**src/rtl/mul_div_seq_pkg.sv**
```systemverilog
// Shared constants and encodings for the iterative HI/LO multiply/divide unit.
// Optional early-terminating multiply is selected with MD_EARLY_TERM_EN.
package mul_div_seq_pkg;

  localparam int MD_XLEN = 32;
  localparam int MD_ITER = 32;

  typedef enum logic [1:0] {
    MD_MULT  = 2'b00,
    MD_MULTU = 2'b01,
    MD_DIV   = 2'b10,
    MD_DIVU  = 2'b11
  } md_op_e;

  typedef enum logic [1:0] {
    MD_IDLE = 2'b00,
    MD_RUN  = 2'b01,
    MD_FIX  = 2'b10
  } md_state_e;

endpackage

```
**src/rtl/md_step.sv**
```systemverilog
// One iteration of the shift-add multiplier or restoring divider.
// Operates on unsigned magnitudes; sign handling lives in the caller.
module md_step #(
  parameter int XLEN = 32
) (
  input  logic            div,
  input  logic [XLEN-1:0] part_hi,
  input  logic [XLEN-1:0] part_lo,
  input  logic [XLEN-1:0] opnd,
  output logic [XLEN-1:0] next_hi,
  output logic [XLEN-1:0] next_lo
);

  logic [XLEN:0]   sum;
  logic [XLEN:0]   shl;
  logic [XLEN-1:0] diff;
  logic            ge;

  always_comb begin
    sum  = {1'b0, part_hi} + (part_lo[0] ? {1'b0, opnd} : '0);
    shl  = {part_hi, part_lo[XLEN-1]};
    ge   = (shl >= {1'b0, opnd});
    diff = shl[XLEN-1:0] - opnd;
    if (div) begin
      next_hi = ge ? diff : shl[XLEN-1:0];
      next_lo = {part_lo[XLEN-2:0], ge};
    end else begin
      next_hi = sum[XLEN:1];
      next_lo = {sum[0], part_lo[XLEN-1:1]};
    end
  end

endmodule

```
**src/rtl/mul_div_seq.sv**
```systemverilog
// Iterative MIPS32 HI/LO unit: MULT/MULTU/DIV/DIVU plus MTHI/MTLO.
// Define MD_EARLY_TERM_EN to let multiplies stop once the multiplier is exhausted.
module mul_div_seq
  import mul_div_seq_pkg::*;
#(
  parameter int XLEN = MD_XLEN,
  parameter int ITER = MD_ITER
) (
  input  logic            Clock,
  input  logic            Reset,
  input  logic            Start,
  input  logic [1:0]      Op,
  input  logic [XLEN-1:0] A,
  input  logic [XLEN-1:0] B,
  input  logic            HiWe,
  input  logic            LoWe,
  input  logic [XLEN-1:0] WrData,
  output logic            Busy,
  output logic            Done,
  output logic [XLEN-1:0] Hi,
  output logic [XLEN-1:0] Lo
);

  localparam int CW = $clog2(ITER + 1);
  localparam logic [CW-1:0] ITER_C = CW'(ITER);

  md_state_e state, state_nx;

  logic [CW-1:0]     cnt, cnt_nx;
  logic              is_div, neg_res, neg_rem;
  logic [XLEN-1:0]   acc_hi, acc_lo, opnd;
  logic [XLEN-1:0]   step_hi, step_lo;
  logic              last;
  logic              dv, sgn, bz, sa, sb;
  logic [XLEN-1:0]   a_mag, b_mag;
  logic [2*XLEN-1:0] prod, prod_fix;
  logic [XLEN-1:0]   quo, rem, res_hi, res_lo;

`ifdef MD_EARLY_TERM_EN
  logic [XLEN-1:0]   rest;
`endif

  md_step #(.XLEN(XLEN)) u_step (
    .div     (is_div),
    .part_hi (acc_hi),
    .part_lo (acc_lo),
    .opnd    (opnd),
    .next_hi (step_hi),
    .next_lo (step_lo)
  );

  // Divide by zero keeps raw operands so the datapath yields Hi=A, Lo=~0.
  always_comb begin
    dv    = (Op == MD_DIV) || (Op == MD_DIVU);
    sgn   = (Op == MD_MULT) || (Op == MD_DIV);
    bz    = (B == '0);
    sa    = sgn & A[XLEN-1] & ~(dv & bz);
    sb    = sgn & B[XLEN-1] & ~(dv & bz);
    a_mag = sa ? -A : A;
    b_mag = sb ? -B : B;
  end

  always_comb begin
    cnt_nx = cnt + 1'b1;
`ifdef MD_EARLY_TERM_EN
    last = (cnt_nx == ITER_C) ||
           (!is_div && ((rest >> 1) == '0));
`else
    last = (cnt_nx == ITER_C);
`endif
  end

  // An early-terminated product still needs its remaining right shifts.
  always_comb begin
    prod     = {acc_hi, acc_lo} >> (ITER_C - cnt);
    prod_fix = neg_res ? -prod : prod;
    quo      = neg_res ? -acc_lo : acc_lo;
    rem      = neg_rem ? -acc_hi : acc_hi;
    if (is_div) begin
      res_hi = rem;
      res_lo = quo;
    end else begin
      res_hi = prod_fix[2*XLEN-1:XLEN];
      res_lo = prod_fix[XLEN-1:0];
    end
  end

  always_comb begin
    state_nx = state;
    Busy     = (state != MD_IDLE);
    unique case (state)
      MD_IDLE: if (Start) state_nx = MD_RUN;
      MD_RUN:  if (last) state_nx = MD_FIX;
      MD_FIX:  state_nx = MD_IDLE;
      default: state_nx = MD_IDLE;
    endcase
  end

  always_ff @(posedge Clock or posedge Reset) begin
    if (Reset) state <= MD_IDLE;
    else       state <= state_nx;
  end

  always_ff @(posedge Clock or posedge Reset) begin
    if (Reset) begin
      Done    <= 1'b0;
      Hi      <= '0;
      Lo      <= '0;
      cnt     <= '0;
      is_div  <= 1'b0;
      neg_res <= 1'b0;
      neg_rem <= 1'b0;
      acc_hi  <= '0;
      acc_lo  <= '0;
      opnd    <= '0;
`ifdef MD_EARLY_TERM_EN
      rest    <= '0;
`endif
    end else begin
      Done <= (state == MD_FIX);
      unique case (state)
        MD_IDLE: begin
          if (HiWe) Hi <= WrData;
          if (LoWe) Lo <= WrData;
          if (Start) begin
            is_div  <= dv;
            neg_res <= sa ^ sb;
            neg_rem <= sa;
            acc_hi  <= '0;
            acc_lo  <= dv ? a_mag : b_mag;
            opnd    <= dv ? b_mag : a_mag;
            cnt     <= '0;
`ifdef MD_EARLY_TERM_EN
            rest    <= b_mag;
`endif
          end
        end
        MD_RUN: begin
          acc_hi <= step_hi;
          acc_lo <= step_lo;
          cnt    <= cnt_nx;
`ifdef MD_EARLY_TERM_EN
          rest   <= rest >> 1;
`endif
        end
        MD_FIX: begin
          Hi <= res_hi;
          Lo <= res_lo;
        end
        default: ;
      endcase
    end
  end

endmodule
```
**config.mk**
```make
export PLATFORM = ihp-sg13g2
export DESIGN_NAME = mul_div_seq
export DESIGN_NICKNAME = d
export VERILOG_FILES = /design/src/rtl/mul_div_seq_pkg.sv /design/src/rtl/md_step.sv /design/src/rtl/mul_div_seq.sv
export SDC_FILE = /design/constraint.sdc
export NUM_CORES = 1
export LEC_CHECK = 0
export BUFFER_PORTS_ARGS = -buffer_cell sg13g2_buf_2
export CORE_ASPECT_RATIO = 1.25
export CORE_MARGIN = 20
export CORE_UTILIZATION = 57
export DETAILED_ROUTE_END_ITERATION = 6
export GPL_ROUTABILITY_DRIVEN = 0
export PLACE_DENSITY_LB_ADDON = 0.3
export REMOVE_ABC_BUFFERS = 1
export SLEW_MARGIN = 20
export SYNTH_ARGS = -nofsm -noshare
export SYNTH_HDL_FRONTEND = slang
export SYNTH_SLANG_ARGS = --single-unit
```
**constraint.sdc**
```tcl
create_clock -name Clock -period 4.35 [get_ports Clock]
set_input_delay 0.87 -clock Clock [delete_from_list [all_inputs] [get_ports Clock]]
set_output_delay 0.87 -clock Clock [all_outputs]
set_load 0.005 [all_outputs]
```
======== Word-level counts from Yosys, hierarchy flattened ========
Cells that the tools add are included.
cells by class
  bitwise operators ....................... 7
  equal/unequal tests ..................... 9
  multiplexer cells ....................... 26
  shifts and indexed selects .............. 1
  reduce and logical (&&, ||, !) cells .... 13
  add/subtract/negate cells ............... 9
  magnitude comparators ................... 1
operators by type and width
  cell                 number
  $mux 32              16
  $pmux 32 s2          4
  $neg 32->32          4
  $mux 64              1
  $neg 64->64          1
  $shr 64x6->64        1
  $add 32x33->33       1
  $ge 33x32->1         1
  $logic_not 32->1     1
  $sub 32x32->32       1
  $pmux 6 s2           1
  $reduce_and 2->1     5
  $ne 2x2->1 const B   4
  $add 6x1->6 const B  1
  $eq 2x2->1 const B   3
  $eq 6x6->1 const B   1
  $mux 6               1
  $reduce_bool 2->1    3
  $sub 6x6->6 const A  1
  $and 1x1->1          5
  $logic_not 2->1      2
  $mux 2               2
  $pmux 2 s2           1
  $eq 2x1->1 const B   1
  other kinds (3)      4
word-level totals
  input bits .............................. 103
  output and inout bits ................... 66
  word-level logic and storage cells ...... 77
  register bits ........................... 172

======== Depth between registers and ports, before layout ========
Gate-level depths: netlist (run 1).
  word-level depth ........................ 9
  gate-level depth with buffers ........... 26
  gate-level depth less buffers ........... 17

======== Modules after synthesis ========
A second synthesis (run 1) with hierarchy kept.
unflattened totals
  cells, all modules ...................... 3,404
  area total of the unflattened synthesis .. 44,409.9 um^2
by module, submodules not included
  module       cells each  seq. area each (um^2)  times used  area an instance (um^2)
  mul_div_seq  2,411       8,426.1                1           34,119.5
  md_step      993         0.0                    1           10,290.4

======== Worst setup path before layout (run 1) ========
Ideal clock, no wire load.
  path kind ............................... input -> register
  start ................................... in B[1]
  end ..................................... reg acc_lo[27]
  library setup time ...................... 0.126 ns
  path buffers ............................ 6
  arrival ................................. 3.398 ns
  path slack .............................. 0.826 ns
  data required time ...................... 4.224 ns
  stages .................................. 22
  cell sequence ........................... buf_4 -> nor4_2 -> and4_1 -> buf_2 -> and4_1 -> nor2b_1 -> nand4_1 -> buf_2 -> or4_1 -> buf_2 -> nor3_1 -> nand2b_1 -> nor4_1 -> nor2b_1 -> a21oi_2 -> nand2_1 -> buf_4 -> buf_4 -> a21oi_1 -> xor2_1 -> a221oi_1 -> o21ai_1
on the way
  word-level cells in the longest chain between the ends .. 8
  elaborated cells on any way between the ends .. 11
  those cells by class .................... 1 x add/sub; 5 x mux; 4 x bitwise; 1 x reduce/logical
ends and longest elaborated chain
  what                                                 line                RTL
  from (decl)                                          mul_div_seq.sv:14   input logic [XLEN-1:0] B,
  branches (longest 5 deep; another with $neg 32->32)  -
  $mux 32 *                                            mul_div_seq.sv:130  acc_lo <= dv ? a_mag : b_mag;
  $mux 32 *                                            mul_div_seq.sv:125  if (Start) begin
  $pmux 32 s2 *                                        mul_div_seq.sv:121  unique case (state)
  to (signal assigned)                                 mul_div_seq.sv:130
  to (signal assigned)                                 mul_div_seq.sv:140  acc_lo <= step_lo;
  to (decl)                                            mul_div_seq.sv:31   logic [XLEN-1:0] acc_hi, acc_lo, opnd;
Every way passes the cells marked *. The select of a mux whose other input is x is not followed.
A chain may end at the register's enable or synchronous reset.

======== Worst setup path after layout (run 1) ========
  start ................................... reg cnt[1]
  end ..................................... reg Hi[30]
on the way
  word-level cells in the longest chain between the ends .. 6
ends and longest elaborated chain
  what                    line                RTL
  from (decl)             mul_div_seq.sv:29   logic [CW-1:0] cnt, cnt_nx;
  from (signal assigned)  mul_div_seq.sv:141  cnt <= cnt_nx;
  $sub 6x6->6 *           mul_div_seq.sv:75   prod = {acc_hi, acc_lo} >> (ITER_C - cnt);
  $shr 64x6->64 *         mul_div_seq.sv:75
  $neg 64->64             mul_div_seq.sv:76   prod_fix = neg_res ? -prod : prod;
  $mux 64 *               mul_div_seq.sv:76
  $mux 32 *               mul_div_seq.sv:79   if (is_div) begin
  $pmux 32 s2 *           mul_div_seq.sv:121
  to (signal assigned)    mul_div_seq.sv:123  if (HiWe) Hi <= WrData;
  to (signal assigned)    mul_div_seq.sv:147  Hi <= res_hi;
  to (decl)               mul_div_seq.sv:20   output logic [XLEN-1:0] Hi,
Every way passes the cells marked *; elsewhere a longest branch is shown, timed or not.

==> results of run 1 <==
[worst min-delay path: stages (launching register included)]
cell	delay (ns)
sg13g2_dfrbpq_1	0.19
sg13g2_nand2_1	0.04
sg13g2_o21ai_1	0.04
[cell usage after synthesis, types with 58 or more instances]
library cell     number  share of area, %
sg13g2_a21oi_1      215               4.8
sg13g2_nor2_1       222               4.0
sg13g2_mux2_1       138               6.2
sg13g2_buf_1        279               5.0
sg13g2_inv_1        114               1.5
sg13g2_xnor2_1      207               7.4
sg13g2_nand2_1      353               6.3
sg13g2_nor3_1        68               1.5
sg13g2_buf_2         58               1.3
sg13g2_mux4_1       121                11
sg13g2_a22oi_1      107               2.9
sg13g2_xor2_1        76               2.7
sg13g2_dfrbpq_1     172                21
sg13g2_o21ai_1      344               7.7
[kinds of logic (layout without fill, tap and decap cells)]
kind of cell | Yosys count | in the layout | share of synthesized area (%)
compound gates | 762 | 762 | 18.59
buf+inv | 530 | 741 | 11.77
flops | 172 | 172 | 20.78
xor+xnor | 283 | 283 | 10.13
mux | 260 | 260 | 17.59
simple gates | 1001 | 1001 | 21.15
[how the worst max path moves through the flow]
stage	start	endpoint	slack, ns	cells past startpoint
2_1_floorplan	cnt[1]	Hi[30]	-2.75	17
3_3_place_gp	B[0]	acc_lo[2]	0.33	20
3_5_place_dp	B[0]	acc_lo[15]	0.26	20
4_1_cts	cnt[0]	Hi[30]	0.44	20
5_1_grt	cnt[0]	Hi[30]	0.09	20
6_report	cnt[1]	Hi[30]	0.37	18
[routing by layer]
metal | wire [um] | share of wire, % | global-route usage (%) | vias up
Metal1 | - | - | - | 11079
Metal5 | 110 | 0.11 | 0 | -
Metal3 | 41810 | 41 | 20.01 | 1405
Metal4 | 11290 | 11 | 1.962 | 19
Metal2 | 49720 | 48 | 36.27 | 10907
[flip-flops by register name (all words and copies together), names as in the netlist, 2 cells and up]
signal,count
cnt,6
state,2
Hi,32
acc_hi,32
Lo,32
acc_lo,32
opnd,32
[per-stage QoR]
step / setup slack, ns / cell area (um^2)
after floorplan: -2.753 / 36420
after global placement: 0.3323 / 40950
after detailed placement: 0.2559 / 40950
after CTS: 0.4427 / 43240
after global routing: 0.08963 / 43240
final: 0.3738 / 43240
[final cells by class]
class / instances / area (um^2) / area share (%)
clock inverter: 12 / 65.32 / 0.1511
multi-input combinational: 2306 / 27360 / 63.28
sequential: 172 / 8426 / 19.49
timing repair buffer: 565 / 4534 / 10.49
clock buffer: 49 / 2223 / 5.140
inverter: 115 / 627.8 / 1.452
==> summary.log, run 1 <==
[run_status] status finished, violations left
[run_status] violated checks max-fanout violations
[setup_path] critical-path cell with the highest stage delay sg13g2_mux4_1
[clocking] clock tree from TritonCTS built
[grt] grt total ovfl 0
[clocking] Longest Clk Path Bufs 3
[timing] unrepaired setup endpoints after global routing false
[placement] I/O Buffers 168
[die] core region area 0.07020 mm^2
[finish] commonest cells after routing, fill and taps aside sg13g2_buf_1 (375), sg13g2_nand2_1 (353), sg13g2_o21ai_1 (344), sg13g2_nor2_1 (222), sg13g2_a21oi_1 (215)
[route] Vias/cell 7.272
[route] Routed wire per std cell 31.98 um
[finish] utilization after layout 61.60%
[clocking] number of sinks driven by the clock tree 172
[setup_path] R2R Setup Slk 0.37 ns
[setup_path] R2R Path End Hi[30]
[grt] initial antenna violation count 0
[timing] fin crit share 91.41%
[grt] via count of the first global-routing pass 21852
[synth] netlist area before placement 0.04056 mm^2
[setup_path] critical path required time 4.51 ns
[synth] Unique masters post-synth 40
[timing] number of failing hold endpoints at the final stage 0
[route] number of DRC markers after the initial detailed-route iteration 2006
[timing] relative max-transition margin 78.52%
[setup_path] crit start category register
[route] router iterations before antenna repair 5
[route] Routed Wire Length 102.9 mm
[die] n_taps 0
[clocking] later-pin clock latency in the skew report 0.31 ns
[clocking] post-cts resize count 0
[die] Vert. Die Dim 338.3 um
[die] die area 0.09424 mm^2
[die] Die Width 278.6 um
[setup_path] critical path endpoint category register
[synth] leading register cell type out of synthesis sg13g2_dfrbpq_1
[timing] pins over their fanout limit 1
[clocking] number of buffers created by CTS 49
[placement] placed insts 3158
[setup_path] Critical Path AT 4.13 ns
[setup_path] largest fanout of any net on the critical path 8
[clocking] post-CTS setup buffers 0
[finish] share of post-route cells with drive strength above 1 8.295%
[clocking] CTS H-Tree Depth 5
[grt] pin count of the biggest net entering global routing 17
[timing] clock skew after layout 0.01205 ns
[route] detailed-route via count 23410
[finish] count of placed standard cells in the final layout, fillers left out 3219
[grt] All-Layer GR Usage 14.07%
[die] starting density of the core 57.79%
[job] max_cap viols 0
[synth] mean instance size in the synthesized netlist 13.48 um^2
[min_path] worst min-delay path category register to register
[clocking] clk slew on worst S/H paths 0.03 ns
[synth] register area share after synthesis 20.78%
[finish] commonest non-fill, non-tap cell in the layout sg13g2_buf_1
[clocking] cts hold-fix bufs 0
[setup_path] path depth of the worst reg2reg path 18
[timing] max-slew violation count 0
[min_path] hold-critical path endpoint acc_lo[22]
[setup_path] number of buffers and inverters on the critical path 2
[timing] worst hold slack 0.3089 ns
[setup_path] RR Startpoint cnt[1]
[die] number of rows in the core area 78
[placement] Final HPWL DP 85.54 mm
[setup_path] cell class contributing the biggest share of worst-path delay simple AND/OR/NAND/NOR gates
[route] Antenna Violating Nets Remaining 0
[grt] wire length of the first global-routing pass 155.2 mm
[setup_path] delay of the slowest cell on the worst path 0.40 ns
[finish] Area Growth Syn to Fin 6.602%
[die] number of ports placed on the die boundary 169
[clocking] buffer cell driving the clock tree root sg13g2_buf_16
[setup_path] list of cells traversed by the critical path buf_2 -> buf_1 -> mux4_1 -> mux2_1 -> mux4_1 -> mux2_1 -> nor4_1 -> nand4_1 -> nor4_2 -> nand4_1 -> nand2b_1 -> nor2_2 -> nand2_2 -> or3_1 -> o21ai_1 -> xnor2_1 -> nor3_1 -> a221oi_1
[min_path] Hold Crit Start acc_lo[22]
[finish] diodes inserted 0
[timing] Peak Freq 251.5 MHz
[synth] yosys synthesis warning count 1
[timing] post-route setup TNS 0 ns
[synth] count of state elements after synthesis 172
[setup_path] startpoint-to-endpoint class of the critical path register to register
[route] DRC errors left 0
[timing] transition time at the pin with the least slew margin 0.5387 ns
[finish] Filler cells 3759
[timing] count of endpoints failing setup in the final report 0
[finish] NumNets Final 3312
[min_path] Worst Hold Depth 2
[timing] minimum clock period after layout 3.976 ns
[synth] number of standard cells after synthesis 3008
Power of run 1 is not shown: default switching activity piles up to over one toggle a cycle in this logic, so the estimate is an artifact.
==> run 2: changes to the inputs <==
Settings changed: MAX_ROUTING_LAYER set to Metal4, REMOVE_ABC_BUFFERS 1 to unset.
==> run 2 against run 1 <==
  * The run still ends with max-fanout violations unresolved
  * Global-route usage rose by 6.6 points
  * Worst hold slack improved by 0.014 ns
  * Maximum frequency fell by 4.3%
  * Clock-buffer cell count did not move
==> summary.log, run 2 (synthesized netlist as in run 1, its figures left out) <==
[timing] number of failing hold endpoints at the final stage 0 [unchanged]
[job] max_cap viols 0 [unchanged]
[die] starting density of the core 57.79% [unchanged]
[clocking] later-pin clock latency in the skew report 0.30 ns [about the same]
[timing] transition time at the pin with the least slew margin 0.5563 ns [+0.01763 ns]
[clocking] number of sinks driven by the clock tree 172 [unchanged]
[clocking] Longest Clk Path Bufs 3 [unchanged]
[grt] Metal4 track demand over resource in global routing 3.406% [+1.4 points]
[grt] grt total ovfl 0 [unchanged]
[finish] Area Growth Syn to Fin 6.567% [about the same]
[setup_path] path depth of the worst reg2reg path 20 [+2]
[finish] commonest non-fill, non-tap cell in the layout sg13g2_buf_1
[route] number of DRC markers after the initial detailed-route iteration 2306 [+15%]
[clocking] cts hold-fix bufs 0 [unchanged]
[finish] share of post-route cells with drive strength above 1 8.455% [+0.16 points]
[min_path] Worst Hold Depth 2 [unchanged]
[route] router iterations before antenna repair 5 [unchanged]
[die] number of ports placed on the die boundary 169 [unchanged]
[timing] minimum clock period after layout 4.155 ns [+0.1786 ns]
[min_path] worst min-delay path category register to register
[route] DRC errors left 0 [unchanged]
[timing] Peak Freq 240.7 MHz [-4.3%]
[route] detailed-route via count 24055 [+2.8%]
[route] Routed wire per std cell 34.42 um [+7.6%]
[clocking] clk slew on worst S/H paths 0.03 ns [about the same]
[clocking] clock tree from TritonCTS built
[timing] max-slew violation count 0 [unchanged]
[synth] Net Count, Synth 3111
[placement] I/O Buffers 168 [unchanged]
[die] n_taps 0 [unchanged]
[run_status] status finished, violations left
[timing] count of endpoints failing setup in the final report 0 [unchanged]
[grt] initial antenna violation count 0 [unchanged]
[setup_path] critical path endpoint category register
[placement] Final HPWL DP 91.42 mm [+6.9%]
[timing] fin crit share 95.51% [+4.1 points]
[grt] Metal2 capacity usage during global routing 38.89% [+2.6 points]
[setup_path] critical path required time 4.49 ns [-0.02 ns]
[clocking] buffer cell driving the clock tree root sg13g2_buf_16
[timing] post-route setup TNS 0 ns [unchanged]
[clocking] CTS H-Tree Depth 5 [unchanged]
[setup_path] crit start category register
[route] Vias/cell 7.477 [+2.8%]
[finish] diodes inserted 0 [unchanged]
[setup_path] critical path depth in cells 20 [+2]
[setup_path] Critical Path AT 4.29 ns [+0.16 ns]
[die] Vert. Die Dim 338.3 um [unchanged]
[run_status] violated checks max-fanout violations
[grt] grt peak-use layer Metal2
[grt] grt Metal3 use 19.82% [-0.19 points]
[setup_path] startpoint-to-endpoint class of the critical path register to register
[finish] commonest cells after routing, fill and taps aside sg13g2_buf_1 (368), sg13g2_nand2_1 (353), sg13g2_o21ai_1 (344), sg13g2_nor2_1 (222), sg13g2_a21oi_1 (215)
[clocking] number of buffers created by CTS 49 [unchanged]
[timing] unrepaired setup endpoints after global routing false
[finish] NumNets Final 3310 [-0.060%]
[timing] relative max-transition margin 77.81% [-0.70 points]
[timing] pins over their fanout limit 1 [unchanged]
[grt] via count of the first global-routing pass 21895 [+0.20%]
[route] Antenna Violating Nets Remaining 0 [unchanged]
[die] Die Width 278.6 um [unchanged]
[setup_path] critical-path cell with the highest stage delay sg13g2_mux4_1
[setup_path] largest fanout of any net on the critical path 8 [unchanged]
[die] die area 0.09424 mm^2 [unchanged]
[route] Routed Wire Length 110.7 mm [+7.6%]
[setup_path] number of buffers and inverters on the critical path 4 [+2]
[die] core region area 0.07020 mm^2 [unchanged]
[grt] All-Layer GR Usage 20.63% [+6.6 points]
[grt] wire length of the first global-routing pass 162.6 mm [+4.8%]
[setup_path] cell class contributing the biggest share of worst-path delay simple AND/OR/NAND/NOR gates
[setup_path] delay of the slowest cell on the worst path 0.39 ns [about the same]
[setup_path] list of cells traversed by the critical path buf_2 -> buf_2 -> buf_1 -> mux4_1 -> mux4_1 -> mux4_1 -> nor4_2 -> o21ai_1 -> or4_1 -> nor4_2 -> nand4_1 -> buf_2 -> nand2b_1 -> nor2_2 -> nand2_2 -> or3_1 -> o21ai_1 -> xnor2_1 -> nor3_1 -> a221oi_1
[die] number of rows in the core area 78 [unchanged]
[timing] clock skew after layout 0.01129 ns [-0.0007639 ns]
[grt] pin count of the biggest net entering global routing 17 [unchanged]
-- run 2: cell type report --
class                      instances  area (um^2)
clock buffer                      49         2223
clock inverter                    12        65.32
fill                            3709        26970
inverter                         115        627.8
multi-input combinational       2306        27360
sequential                       172         8426
timing repair buffer             563         4520
-- run 2: repair_timing --
| action | in CTS | in global routing |
|---|---|---|
| resized for setup | 0 | 1 |
| setup endpoints to repair | 0 | 4 |
| setup buffers | 0 | 1 |
-- run 2: per-stage QoR --
step / area, um^2 / worst slack [ns] / util (%) / cells / hold WS (ns)
after floorplan: 40560 / 0.3489 / - / 3008 / 0.3158
after global placement: 40930 / 0.3001 / 58.30 / 3155 / 0.2997
after detailed placement: 40930 / 0.1472 / 58.30 / 3155 / 0.3152
after CTS: 43220 / 0.2067 / 61.56 / 3216 / 0.3228
after global routing: 43230 / 0.07479 / 61.58 / 3217 / 0.3445
final: 43230 / 0.1952 / 61.58 / 3217 / 0.3230
-- run 2: metal layers --
metal,part of all wire [%],routed length [um]
Metal2,47,52340
Metal3,39,43120
Metal4,14,15270
Metal5,0,0
-- run 2: worst reg2reg max path, stage by stage (launching register included) --
cell	delay, ns
sg13g2_dfrbpq_1	0.30
sg13g2_buf_2	0.23
sg13g2_buf_2	0.17
sg13g2_buf_1	0.31
sg13g2_mux4_1	0.39
sg13g2_mux4_1	0.24
sg13g2_mux4_1	0.26
sg13g2_nor4_2	0.18
sg13g2_o21ai_1	0.09
sg13g2_or4_1	0.27
sg13g2_nor4_2	0.23
sg13g2_nand4_1	0.14
sg13g2_buf_2	0.13
sg13g2_nand2b_1	0.17
sg13g2_nor2_2	0.14
sg13g2_nand2_2	0.14
sg13g2_or3_1	0.22
sg13g2_o21ai_1	0.13
sg13g2_xnor2_1	0.11
sg13g2_nor3_1	0.05
sg13g2_a221oi_1	0.12
-- run 2: final timing paths --
check	from	to	slack (ns)
min	acc_lo[18]	acc_lo[18]	0.32
min in group asynchronous	Reset	Hi[26]	1.07
max in group asynchronous	Reset	acc_hi[10]	2.47
max reg2reg	cnt[1]	Hi[30]	0.20
min reg2reg	acc_lo[18]	acc_lo[18]	0.32
max	cnt[1]	Hi[30]	0.20
Power of run 2 is left out for the same reason.
